### config.mk
export PLATFORM = ihp-sg13g2
export DESIGN_NAME = tivi_bus_master
export DESIGN_NICKNAME = d
export VERILOG_FILES = /design/src/rtl/tivi_pkg.sv /design/src/rtl/phi2_edge.sv /design/src/rtl/tivi_bus_master.sv
export SDC_FILE = /design/constraint.sdc
export NUM_CORES = 1
export LEC_CHECK = 0
export BUFFER_PORTS_ARGS = -buffer_cell sg13g2_buf_2
export CORE_UTILIZATION = 30
export CTS_CLUSTER_DIAMETER = 30
export DETAILED_ROUTE_END_ITERATION = 8
export PLACE_DENSITY_LB_ADDON = 0.1
export SKIP_LAST_GASP = 1
export SLEW_MARGIN = 40
export SYNTH_ARGS = -nofsm -noshare
export SYNTH_HDL_FRONTEND = slang
export SYNTH_HIERARCHICAL = 1
export SYNTH_SLANG_ARGS = --single-unit
export TNS_END_PERCENT = 30
### constraint.sdc
create_clock -name clk -period 1.6 [get_ports clk]
set_input_delay 0.08 -clock clk [delete_from_list [all_inputs] [get_ports clk]]
set_output_delay 0.08 -clock clk [all_outputs]
set_load 0.05 [all_outputs]
### src/rtl/tivi_pkg.sv
// tivi_pkg: shared definitions for the tivi register bus.
//   - Register index constants of the tivi bus responder.
//   - Command opcodes accepted by tivi_bus_master.
//   - Bus master FSM state encoding and the state type.
//   - Small helper for building the VRAM address high byte.
package tivi_pkg;

  // Responder register map
  localparam logic [3:0] REG_VDATA     = 4'd0;
  localparam logic [3:0] REG_ADDR_LO   = 4'd1;
  localparam logic [3:0] REG_ADDR_HI   = 4'd2;
  localparam logic [3:0] REG_CTRL      = 4'd3;
  localparam logic [3:0] REG_CURSOR_CH = 4'd4;
  localparam logic [3:0] REG_CURSOR_X  = 4'd5;
  localparam logic [3:0] REG_CURSOR_Y  = 4'd6;
  localparam logic [3:0] REG_CLKDIV    = 4'd7;

  // Command opcodes
  localparam logic [1:0] OP_WRITE = 2'b00;
  localparam logic [1:0] OP_READ  = 2'b01;
  localparam logic [1:0] OP_FILL  = 2'b10;
  localparam logic [1:0] OP_RSVD  = 2'b11;

  // Bus master FSM states, kept as plain constants so older code that
  // compares raw state codes keeps working.
  typedef logic [2:0] state_t;
  localparam state_t ST_IDLE      = 3'd0;
  localparam state_t ST_WAIT      = 3'd1;
  localparam state_t ST_SINGLE    = 3'd2;
  localparam state_t ST_FILL_LO   = 3'd3;
  localparam state_t ST_FILL_HI   = 3'd4;
  localparam state_t ST_FILL_DATA = 3'd5;

  // ADDR_HI register takes the upper six address bits, zero-extended.
  function automatic logic [7:0] addr_hi_byte(input logic [13:0] addr);
    return {2'b00, addr[13:8]};
  endfunction

endpackage

### src/rtl/phi2_edge.sv
// phi2_edge: edge detector for the responder-generated phi2 clock.
// phi2 is synchronous to clk, so one register stage is enough.
// Ports:
//   clk, reset : clock, synchronous active-high reset
//   phi2       : bus phase clock (synchronous to clk)
//   fall       : high in the clk cycle where phi2 is seen going 1 -> 0
//   rise       : high in the clk cycle where phi2 is seen going 0 -> 1
module phi2_edge (
  input  logic clk,
  input  logic reset,
  input  logic phi2,
  output logic fall,
  output logic rise
);

  logic phi2_q;

  always_ff @(posedge clk) begin
    if (reset) phi2_q <= 1'b0;
    else       phi2_q <= phi2;
  end

  assign fall = phi2_q & ~phi2;
  assign rise = ~phi2_q & phi2;

endmodule

### src/rtl/tivi_bus_master.sv
// tivi_bus_master: host-side initiator for the tivi register bus.
// Turns command requests into phi2-aligned bus slots. A slot runs from
// one phi2 fall to the next; all bus outputs are registered and only
// change on fall cycles (or reset).
// Ports:
//   clk, reset        : clock, synchronous active-high reset
//   phi2              : bus phase clock from the responder
//   cmd_valid/ready   : command handshake (accepted when both high)
//   cmd_op            : 00 reg write, 01 reg read, 10 VRAM fill, 11 no-op
//   cmd_rs, cmd_data  : register select / write data or fill byte
//   cmd_addr, cmd_count : fill start address and byte count (0 = load only)
//   rsp_valid, rsp_data : one-clk read response pulse, data held after
//   busy              : command in progress
//   bus_cs, bus_rwb, bus_rs, bus_wdata, bus_rdata : responder bus
module tivi_bus_master
  import tivi_pkg::*;
(
  input  logic        clk,
  input  logic        reset,
  input  logic        phi2,
  input  logic        cmd_valid,
  output logic        cmd_ready,
  input  logic [1:0]  cmd_op,
  input  logic [3:0]  cmd_rs,
  input  logic [7:0]  cmd_data,
  input  logic [13:0] cmd_addr,
  input  logic [13:0] cmd_count,
  output logic        rsp_valid,
  output logic [7:0]  rsp_data,
  output logic        busy,
  output logic        bus_cs,
  output logic        bus_rwb,
  output logic [3:0]  bus_rs,
  output logic [7:0]  bus_wdata,
  input  logic [7:0]  bus_rdata
);

  logic fall;

  phi2_edge u_phi2_edge (
    .clk   (clk),
    .reset (reset),
    .phi2  (phi2),
    .fall  (fall),
    .rise  ()
  );

  state_t      state_reg;
  logic [1:0]  op_reg;
  logic [3:0]  rs_reg;
  logic [7:0]  data_reg;
  logic [13:0] addr_reg;
  logic [13:0] count_reg;
  logic [13:0] remaining_reg;
  logic        rsp_valid_reg;
  logic [7:0]  rsp_data_reg;
  logic        bus_cs_reg;
  logic        bus_rwb_reg;
  logic [3:0]  bus_rs_reg;
  logic [7:0]  bus_wdata_reg;

  always_ff @(posedge clk) begin
    if (reset) begin
      state_reg     <= ST_IDLE;
      op_reg        <= OP_WRITE;
      rs_reg        <= 4'd0;
      data_reg      <= 8'd0;
      addr_reg      <= 14'd0;
      count_reg     <= 14'd0;
      remaining_reg <= 14'd0;
      rsp_valid_reg <= 1'b0;
      rsp_data_reg  <= 8'd0;
      bus_cs_reg    <= 1'b0;
      bus_rwb_reg   <= 1'b1;
      bus_rs_reg    <= 4'd0;
      bus_wdata_reg <= 8'd0;
    end else begin
      rsp_valid_reg <= 1'b0;
      case (state_reg)
        ST_IDLE: begin
          if (cmd_valid) begin
            op_reg    <= cmd_op;
            rs_reg    <= cmd_rs;
            data_reg  <= cmd_data;
            addr_reg  <= cmd_addr;
            count_reg <= cmd_count;
            state_reg <= ST_WAIT;
          end
        end

        // Any fall seen here is strictly after the acceptance cycle,
        // because phi2_q was refreshed on the acceptance edge.
        ST_WAIT: begin
          if (op_reg == OP_RSVD) begin
            state_reg <= ST_IDLE;
          end else if (fall) begin
            bus_cs_reg <= 1'b1;
            if (op_reg == OP_FILL) begin
              bus_rs_reg    <= REG_ADDR_LO;
              bus_rwb_reg   <= 1'b0;
              bus_wdata_reg <= addr_reg[7:0];
              state_reg     <= ST_FILL_LO;
            end else begin
              bus_rs_reg    <= rs_reg;
              bus_rwb_reg   <= op_reg[0];
              bus_wdata_reg <= data_reg;
              state_reg     <= ST_SINGLE;
            end
          end
        end

        // Responder read data is stable from the high phase, so it is
        // captured on the fall that closes the slot.
        ST_SINGLE: begin
          if (fall) begin
            if (bus_rwb_reg) begin
              rsp_data_reg  <= bus_rdata;
              rsp_valid_reg <= 1'b1;
            end
            bus_cs_reg  <= 1'b0;
            bus_rwb_reg <= 1'b1;
            state_reg   <= ST_IDLE;
          end
        end

        ST_FILL_LO: begin
          if (fall) begin
            bus_rs_reg    <= REG_ADDR_HI;
            bus_wdata_reg <= addr_hi_byte(addr_reg);
            state_reg     <= ST_FILL_HI;
          end
        end

        ST_FILL_HI: begin
          if (fall) begin
            if (count_reg == 14'd0) begin
              bus_cs_reg  <= 1'b0;
              bus_rwb_reg <= 1'b1;
              state_reg   <= ST_IDLE;
            end else begin
              bus_rs_reg    <= REG_VDATA;
              bus_wdata_reg <= data_reg;
              remaining_reg <= count_reg;
              state_reg     <= ST_FILL_DATA;
            end
          end
        end

        // Each fall closes one VDATA write; the responder's address
        // auto-increment advances VRAM between slots. remaining is never
        // zero here, so the decrement cannot wrap.
        ST_FILL_DATA: begin
          if (fall) begin
            remaining_reg <= remaining_reg - 14'd1;
            if (remaining_reg == 14'd1) begin
              bus_cs_reg  <= 1'b0;
              bus_rwb_reg <= 1'b1;
              state_reg   <= ST_IDLE;
            end
          end
        end

        default: begin
          bus_cs_reg  <= 1'b0;
          bus_rwb_reg <= 1'b1;
          state_reg   <= ST_IDLE;
        end
      endcase
    end
  end

  assign cmd_ready = (state_reg == ST_IDLE);
  assign busy      = (state_reg != ST_IDLE);
  assign rsp_valid = rsp_valid_reg;
  assign rsp_data  = rsp_data_reg;
  assign bus_cs    = bus_cs_reg;
  assign bus_rwb   = bus_rwb_reg;
  assign bus_rs    = bus_rs_reg;
  assign bus_wdata = bus_wdata_reg;

endmodule

==> results.json, run 1 <==
{
  "status": "finished, violations left",
  "violations": "max-fanout violations",
  "max_stage_delay_ps": 270,
  "post-cts-setup-buffers": 0,
  "crit_type": "reg -> reg",
  "pwr_density_cell_nw_per_um2": 538,
  "dr_total_vias": 3966,
  "place_congestion": 0.505,
  "irDropWorstVdd_uv": 4720,
  "crit_chain": "nor2b_1 -> nand3_1 -> o21ai_1 -> buf_8 -> buf_1 -> mux2_1 -> and2_1",
  "netlist_area_um2": 8070,
  "worstPathMaxFanout": 8,
  "synth_area_per_cell_um2": 16.0,
  "io_buffers": 78,
  "p_leak_uw": 1.05,
  "start_util": 0.303,
  "drv_fanout": 1,
  "pin_count": 79,
  "setup_viol": 0,
  "cts_tree": "done",
  "grt_pass1_vias": 4155,
  "post_cts_resize_count": 0,
  "antenna_found_initial": 0,
  "tightest_slew_ps": 323,
  "hold_depth": 3,
  "diodes": 0,
  "gr-total-overflow": 0,
  "finClkSkew_ps": 2.78,
  "min-delay-path-class": "in -> reg",
  "grt_max_degree": 17,
  "drv_slew": 0,
  "synthCells": 504,
  "slew_headroom": 0.871,
  "drive_above_1_share": 0.149,
  "die_x_um": 199,
  "fp.coreArea_um2": 26600,
  "wirelength_um": 17700,
  "endpoint_kind": "flop",
  "area_growth_pct": 33.5,
  "die-area_um2": 39600,
  "clockBufferDepth": 2,
  "crit_arrival_ps": 1580,
  "cts.sinks": 83,
  "grt_pass1_wl_um": 27400,
  "cap_violations": 0,
  "n_fill_cell": 1692,
  "postCtsHoldBufs": 44,
  "drt_first_pass_iters": 4,
  "hpwl_um": 14000,
  "clock_latency_ps": 300,
  "r2r_cells": 7,
  "min_period_over_period": 0.868,
  "synth_warnings": 4,
  "ant_nets": 0,
  "tns_ps": 0,
  "rsz0062_at_grt": "no",
  "min_period_ps": 1390,
  "slowest_stage": "nor2b_1",
  "post-route-util": 0.405,
  "nNetsFinal": 787,
  "cts_buffers": 17,
  "hold_viol": 0,
  "wire_per_inst_um": 23.8,
  "cp_data_required_time_ps": 1790,
  "root_buffer": "buf_8",
  "cts_max_level": 4,
  "die_h_um": 199,
  "grt.total_usage": 0.0618,
  "max_freq_ghz": 0.720,
  "startpoint_type": "flop",
  "dr.first_iter.drc_count": 124,
  "drc": 0,
  "num_rows": 43,
  "vias_per_cell": 5.33,
  "num_tap_cells": 0,
  "clk_pin_slew_ps": 30
}
-- layout by cell type, fill, tap and decap left out, types with 7 or more instances in the layout --
cell type / count
tiehi: 83
a221oi_1: 7
and2_1: 21
a22oi_1: 13
inv_1: 29
dfrbpq_1: 83
dlygate4sd3_1: 44
buf_16: 16
nand2_1: 99
nor2_1: 20
nand3_1: 19
nor3_1: 7
mux2_1: 14
nor2b_1: 14
buf_1: 43
o21ai_1: 41
a21oi_1: 63
buf_2: 83
-- power breakdown --
group	switching [µW]	internal [µW]	total, µW
sequential	55.2	2950	3010
combinational	329	247	576
clock	700	1520	2220
total	1080	4720	5810
-- path summary, 6_finish.rpt --
| kind | start | endpoint | slack, ps |
|---|---|---|---|
| worst max register to register | state_reg[0]$_SDFFE_PP0P_ | bus_rs[1]$_SDFFE_PP0P_ | 210 |
| worst min register to register | addr_reg[4]$_SDFFE_PP0P_ | addr_reg[4]$_SDFFE_PP0P_ | 300 |
| worst max-delay path | state_reg[0]$_SDFFE_PP0P_ | bus_rs[1]$_SDFFE_PP0P_ | 210 |
| worst min-delay path | bus_rdata[1] | rsp_data[1]$_SDFFE_PP0P_ | 40 |
-- routing by layer --
layer,wire [µm],part of all wire,global-route usage
Metal4,215,0.012,0
Metal5,0,0,0
Metal3,7990,0.45,0.0979
Metal2,9470,0.54,0.155
-- per-stage QoR --
step,instances,setup slack (ps),cell area (µm²),power (µW),hold WS [ps]
6_report,744,211,10800,5810,43.7
5_1_grt,744,110,10800,6010,9.69
4_1_cts,744,220,10800,5870,21.1
3_5_place_dp,670,235,9240,3550,252
3_3_place_gp,670,278,9240,3540,252
2_1_floorplan,585,262,8660,3400,130
-- layout make-up --
| type | instances | area (µm²) | share of cell area |
|---|---|---|---|
| repair buffers | 172 | 1830 | 0.170 |
| multi-input cells | 360 | 3370 | 0.313 |
| tie cells | 83 | 602 | 0.0559 |
| clock inverters | 13 | 70.8 | 0.00656 |
| clock buffers | 17 | 749 | 0.0695 |
| inverters | 16 | 87.1 | 0.00808 |
| flip-flops and latches | 83 | 4070 | 0.377 |
-- worst max-delay path: cells and delay by family, from the launching register on --
family / cells / cell delay [ps]
flops: 1 / 260
compound gates: 1 / 100
simple gates: 3 / 480
mux: 1 / 180
buf+inv: 2 / 260
(Power assumes the default switching activity.)
==> run 2, diff against run 1 <==
CORE_ASPECT_RATIO = 1.1   (was not set)
==> run 2 against run 1 <==
Die area barely moved. Critical path depth rose by 1. The flow still finishes with violations (max-fanout violations). Non-clock buffer count did not move. Via count rose by 0.43%. Combinational power fell by 1%.
==> results.json, run 2 (same netlist as run 1, synthesis figures left out) <==
{
  "die-area_um2": 39600,
  "slowest_stage": "dfrbpq_1",
  "worstPathMaxFanout": 8,
  "die_h_um": 207,
  "crit_arrival_ps": 1580,
  "place_congestion": 0.515,
  "clock_latency_ps": 300,
  "num_rows": 45,
  "grt_pass1_vias": 4209,
  "pwr_density_cell_nw_per_um2": 540,
  "startpoint_type": "flop",
  "most-common-layout-cells": "nand2_1 (99), dfrbpq_1 (83), tiehi (83)",
  "hold_viol": 0,
  "p_leak_uw": 1.04,
  "crit_family": "buffers and inverters",
  "area_growth_pct": 33.1,
  "rsz0062_at_grt": "no",
  "drive_above_1_share": 0.145,
  "wirelength_um": 17800,
  "dr_total_vias": 3983,
  "drt_first_pass_iters": 4,
  "root_buffer": "buf_8",
  "fin_ws_ps": 201,
  "setup_viol": 0,
  "ant_nets": 0,
  "vias_per_cell": 5.35,
  "crit_type": "reg -> reg",
  "final_common_cell": "nand2_1",
  "num_tap_cells": 0,
  "crit_path_frequent_cell": "buf_1",
  "grt_max_degree": 17,
  "post-place-ws_ps": 209,
  "max_stage_delay_ps": 260,
  "drv_fanout": 1,
  "cts.sinks": 83,
  "min_period_ps": 1400,
  "die_x_um": 191,
  "slew_headroom": 0.833,
  "post-route-util": 0.405,
  "clk_pin_slew_ps": 30,
  "cts_max_level": 4,
  "nNetsFinal": 787,
  "min_period_over_period": 0.874,
  "finClkSkew_ps": 5.03,
  "max_freq_ghz": 0.715,
  "dr.first_iter.drc_count": 145,
  "min-delay-path-class": "in -> reg",
  "dp.cells": 670,
  "instances_no_fill": 744,
  "irDropWorstVdd_uv": 5780,
  "crit_buf_inv": 3,
  "io_buffers": 78,
  "clockBufferDepth": 2,
  "endpoint_kind": "flop",
  "pin_count": 79,
  "violations": "max-fanout violations",
  "drc": 0,
  "tns_ps": 0,
  "drv_slew": 0,
  "cts_tree": "done",
  "start_util": 0.304,
  "grt_pass1_wl_um": 28100,
  "diodes": 0,
  "cts_buffers": 17,
  "hpwl_um": 13700,
  "fp.coreArea_um2": 26500,
  "grt.total_usage": 0.0629,
  "cap_violations": 0,
  "tightest_slew_ps": 418,
  "gr-total-overflow": 0,
  "crit_chain": "buf_1 -> nand3b_1 -> nand3_1 -> o21ai_1 -> buf_1 -> buf_1 -> nand3_1 -> nor2b_1",
  "wire_per_inst_um": 23.9,
  "antenna_found_initial": 0,
  "p_total_uw": 5800,
  "status": "finished, violations left",
  "cp_data_required_time_ps": 1780
}
==> run 2: power by group <==
group	internal (µW)	switching, µW
clock	1520	700
sequential	2950	55.6
combinational	240	331
==> run 2: per-layer routing <==
layer | track usage | vias up | wire, µm
Metal5 | 0 | - | 0
Metal4 | 0.000226 | 0 | 272
Metal3 | 0.101 | 59 | 8030
Metal2 | 0.156 | 1752 | 9490
Metal1 | - | 2172 | -
==> run 2: area by class of cell <==
type / count / area [µm²]
fillers: 1701 / 15800
tie cells: 83 / 602
repair buffers: 172 / 1800
inverters: 16 / 87.1
clock inverters: 13 / 70.8
flip-flops and latches: 83 / 4070
multi-input cells: 360 / 3370
clock buffers: 17 / 749
==> run 2: metrics by stage <==
stage               cell area [µm²]  hold slack, ps
global route                  10700            16.6
CTS                           10700            24.3
floorplan                      8660             130
finish                        10700            47.3
detailed placement             9210             254
global placement               9210             252
==> run 2: path summary, 6_finish.rpt <==
| check | startpoint | end | slack (ps) | depth (start not counted) |
|---|---|---|---|---|
| worst max-delay path | state_reg[1]$_SDFFE_PP0P_ | bus_wdata[1]$_SDFFE_PP0P_ | 200 | 8 |
| worst min-delay path | bus_rdata[5] | rsp_data[5]$_SDFFE_PP0P_ | 50 | 3 |
| worst max register to register | state_reg[1]$_SDFFE_PP0P_ | bus_wdata[1]$_SDFFE_PP0P_ | 200 | 8 |
| worst min register to register | rs_reg[2]$_SDFFE_PP0P_ | bus_rs[2]$_SDFFE_PP0P_ | 290 | 2 |
==> run 2: worst register-to-register path: stages (launching register included) <==
cell and delay, ps:
dfrbpq_1 260, buf_1 180, nand3b_1 120, nand3_1 90, o21ai_1 70, buf_1 190
buf_1 190, nand3_1 90, nor2b_1 90
==> run 2: what timing repair did <==
action	CTS	global route
endpoints found under the setup margin	0	0
hold endpoints to repair	45	0
gates resized for setup	0	0
setup buffers	0	0
hold buffers	44	0
==> run 3, diff against run 2 <==
clock period = 1.5 ns   (was 1.6 ns; I/O delays follow)
==> run 3 against run 2 <==
Sequential share of layout area decreased by 0.24 points. Register-to-register slack got worse by 60 ps. Global-route usage increased by 0.065 points. First-iteration DRC count decreased by 14%. The flow still finishes with violations (max-fanout violations). Routed wire length increased by 0.81%. Clock-buffer cell count unchanged. Largest power group unchanged. Non-clock buffer count increased by 8. Core utilization increased by 0.26 points. Sequential power increased by 6%.
==> results.json, run 3 (same netlist as run 1, synthesis figures left out) <==
{
  "p_comb_frac": 0.100,
  "grt_pass1_wl_um": 28400,
  "dr_total_vias": 4030,
  "clock_latency_ps": 300,
  "hp-start": "bus_rdata[3]",
  "diodes": 0,
  "start_util": 0.304,
  "violations": "max-fanout violations",
  "crit_family": "buffers and inverters",
  "cts_tree": "done",
  "vias_per_cell": 5.36,
  "nNetsFinal": 795,
  "die_h_um": 207,
  "p_switching_uw": 1160,
  "drt_first_pass_iters": 4,
  "grt.total_usage": 0.0635,
  "min_period_ps": 1360,
  "cp_data_required_time_ps": 1670,
  "max_stage_delay_ps": 360,
  "post-place-ws_ps": 108,
  "die-area_um2": 39600,
  "rsz0062_at_grt": "yes",
  "clockBufferDepth": 2,
  "wirelength_um": 17900,
  "min-delay-path-class": "in -> reg",
  "pwr_density_cell_nw_per_um2": 573,
  "slowest_stage": "dlygate4sd3_1",
  "hold_viol": 0,
  "worstPathMaxFanout": 8,
  "num_rows": 45,
  "max_freq_ghz": 0.734,
  "power.share.sequential": 0.517,
  "n_fill_cell": 1694,
  "instances_no_fill": 752,
  "clk_pin_slew_ps": 30,
  "io_buffers": 78,
  "gr-total-overflow": 0,
  "clock_power_share": 0.383,
  "die_x_um": 191,
  "multi_input_area_um2": 3380,
  "crit_chain": "dlygate4sd3_1 -> buf_2 -> nor2b_2 -> buf_1 -> nand2_1 -> a21oi_1 -> buf_2 -> buf_1 -> nand2_1 -> a21oi_1",
  "place_congestion": 0.502,
  "cts_max_level": 4,
  "status": "finished, violations left",
  "post-cts-setup-buffers": 0,
  "root_buffer": "buf_8",
  "p_leak_uw": 1.04,
  "cts_buffers": 17,
  "drv_fanout": 1,
  "irDropWorstVdd_uv": 15000,
  "grt_max_degree": 17,
  "area_growth_pct": 34.0,
  "drive_above_1_share": 0.148,
  "startpoint_type": "primary input",
  "crit_arrival_ps": 1540,
  "endpoint_kind": "flop",
  "setup_viol": 0,
  "p_total_uw": 6200,
  "crit_type": "in -> reg",
  "grt_pass1_vias": 4228,
  "fp.coreArea_um2": 26500,
  "min_period_over_period": 0.908,
  "drc": 0,
  "r2r_start": "u_phi2_edge/phi2_q$_SDFF_PP0_",
  "antenna_found_initial": 0,
  "crit_path_start": "phi2",
  "cap_violations": 0,
  "drv_slew": 0,
  "most-common-layout-cells": "nand2_1 (99), dfrbpq_1 (83), tiehi (83), buf_2 (83), a21oi_1 (63)",
  "finClkSkew_ps": 3.83,
  "cts.sinks": 83,
  "dp.cells": 679,
  "ant_nets": 0,
  "fin_ws_ps": 138,
  "tightest_slew_ps": 409,
  "num_tap_cells": 0,
  "slew_headroom": 0.837,
  "p_sw_frac": 0.187,
  "dr.first_iter.drc_count": 125,
  "crit_buf_inv": 5,
  "hpwl_um": 13900,
  "ff_latch_area_um2": 4070,
  "wire_per_inst_um": 23.8,
  "final_common_cell": "nand2_1",
  "intPower_uw": 5040,
  "pin_count": 79
}
run 3: cell types whose count changed in the layout (fill, tap and decap cells not counted), sizes merged:
| cell | before | now |
|---|---|---|
| buf | 145 | 154 |
| dlygate4sd3 | 44 | 43 |
run 3: area by class of cell:
class	count	area share
sequential	83	0.376
multi-input combinational	360	0.312
timing repair buffer	180	0.172
clock buffer	17	0.0693
tie	83	0.0557
inverter	16	0.00805
clock inverter	13	0.00654
run 3: stage by stage:
| stage | hold slack, ps | util | TNS (ps) | cell area, µm² |
|---|---|---|---|---|
| floorplan | 125 | - | 0 | 8660 |
| global placement | 248 | 0.350 | 0 | 9290 |
| detailed placement | 250 | 0.350 | 0 | 9290 |
| CTS | 14.4 | 0.408 | 0 | 10800 |
| global route | 13.7 | 0.408 | -16.2 | 10800 |
| finish | 41.3 | 0.408 | 0 | 10800 |
run 3: timing repair:
action                                  in CTS  in global routing
hold buffers                                43                  0
gates resized for setup                      0                  1
endpoints found under the hold margin       43                  0
endpoints found under the setup margin       0                  6
run 3: power groups by stage:
stage	combinational, µW	sequential [µW]	clock (µW)
finish	618	3200	2370
CTS	623	3210	2430
detailed placement	554	3230	0
global route	698	3210	2520
global placement	556	3230	0
floorplan	391	3240	0
run 3: path summary, 6_finish.rpt:
path                                    to  slack [ps]  cells after the start
min reg2reg         bus_rs[2]$_SDFFE_PP0P_         290                      2
max reg2reg  remaining_reg[2]$_SDFFE_PP0P_         140                      8
min               rsp_data[3]$_SDFFE_PP0P_          40                      3
max          remaining_reg[2]$_SDFFE_PP0P_         140                     10
run 3: worst min-delay path, delay by kind of cell:
family | cells | cell delay [ps]
multiplexers | 1 | 110
AND/OR/NAND/NOR | 1 | 70
buffers and inverters | 1 | 60
run 3: routing by layer:
metal,routed length [µm],up-vias,GRT usage
Metal5,0,-,0
Metal4,186,0,0
Metal3,7910,43,0.0974
Metal2,9840,1796,0.164
Metal1,-,2191,-
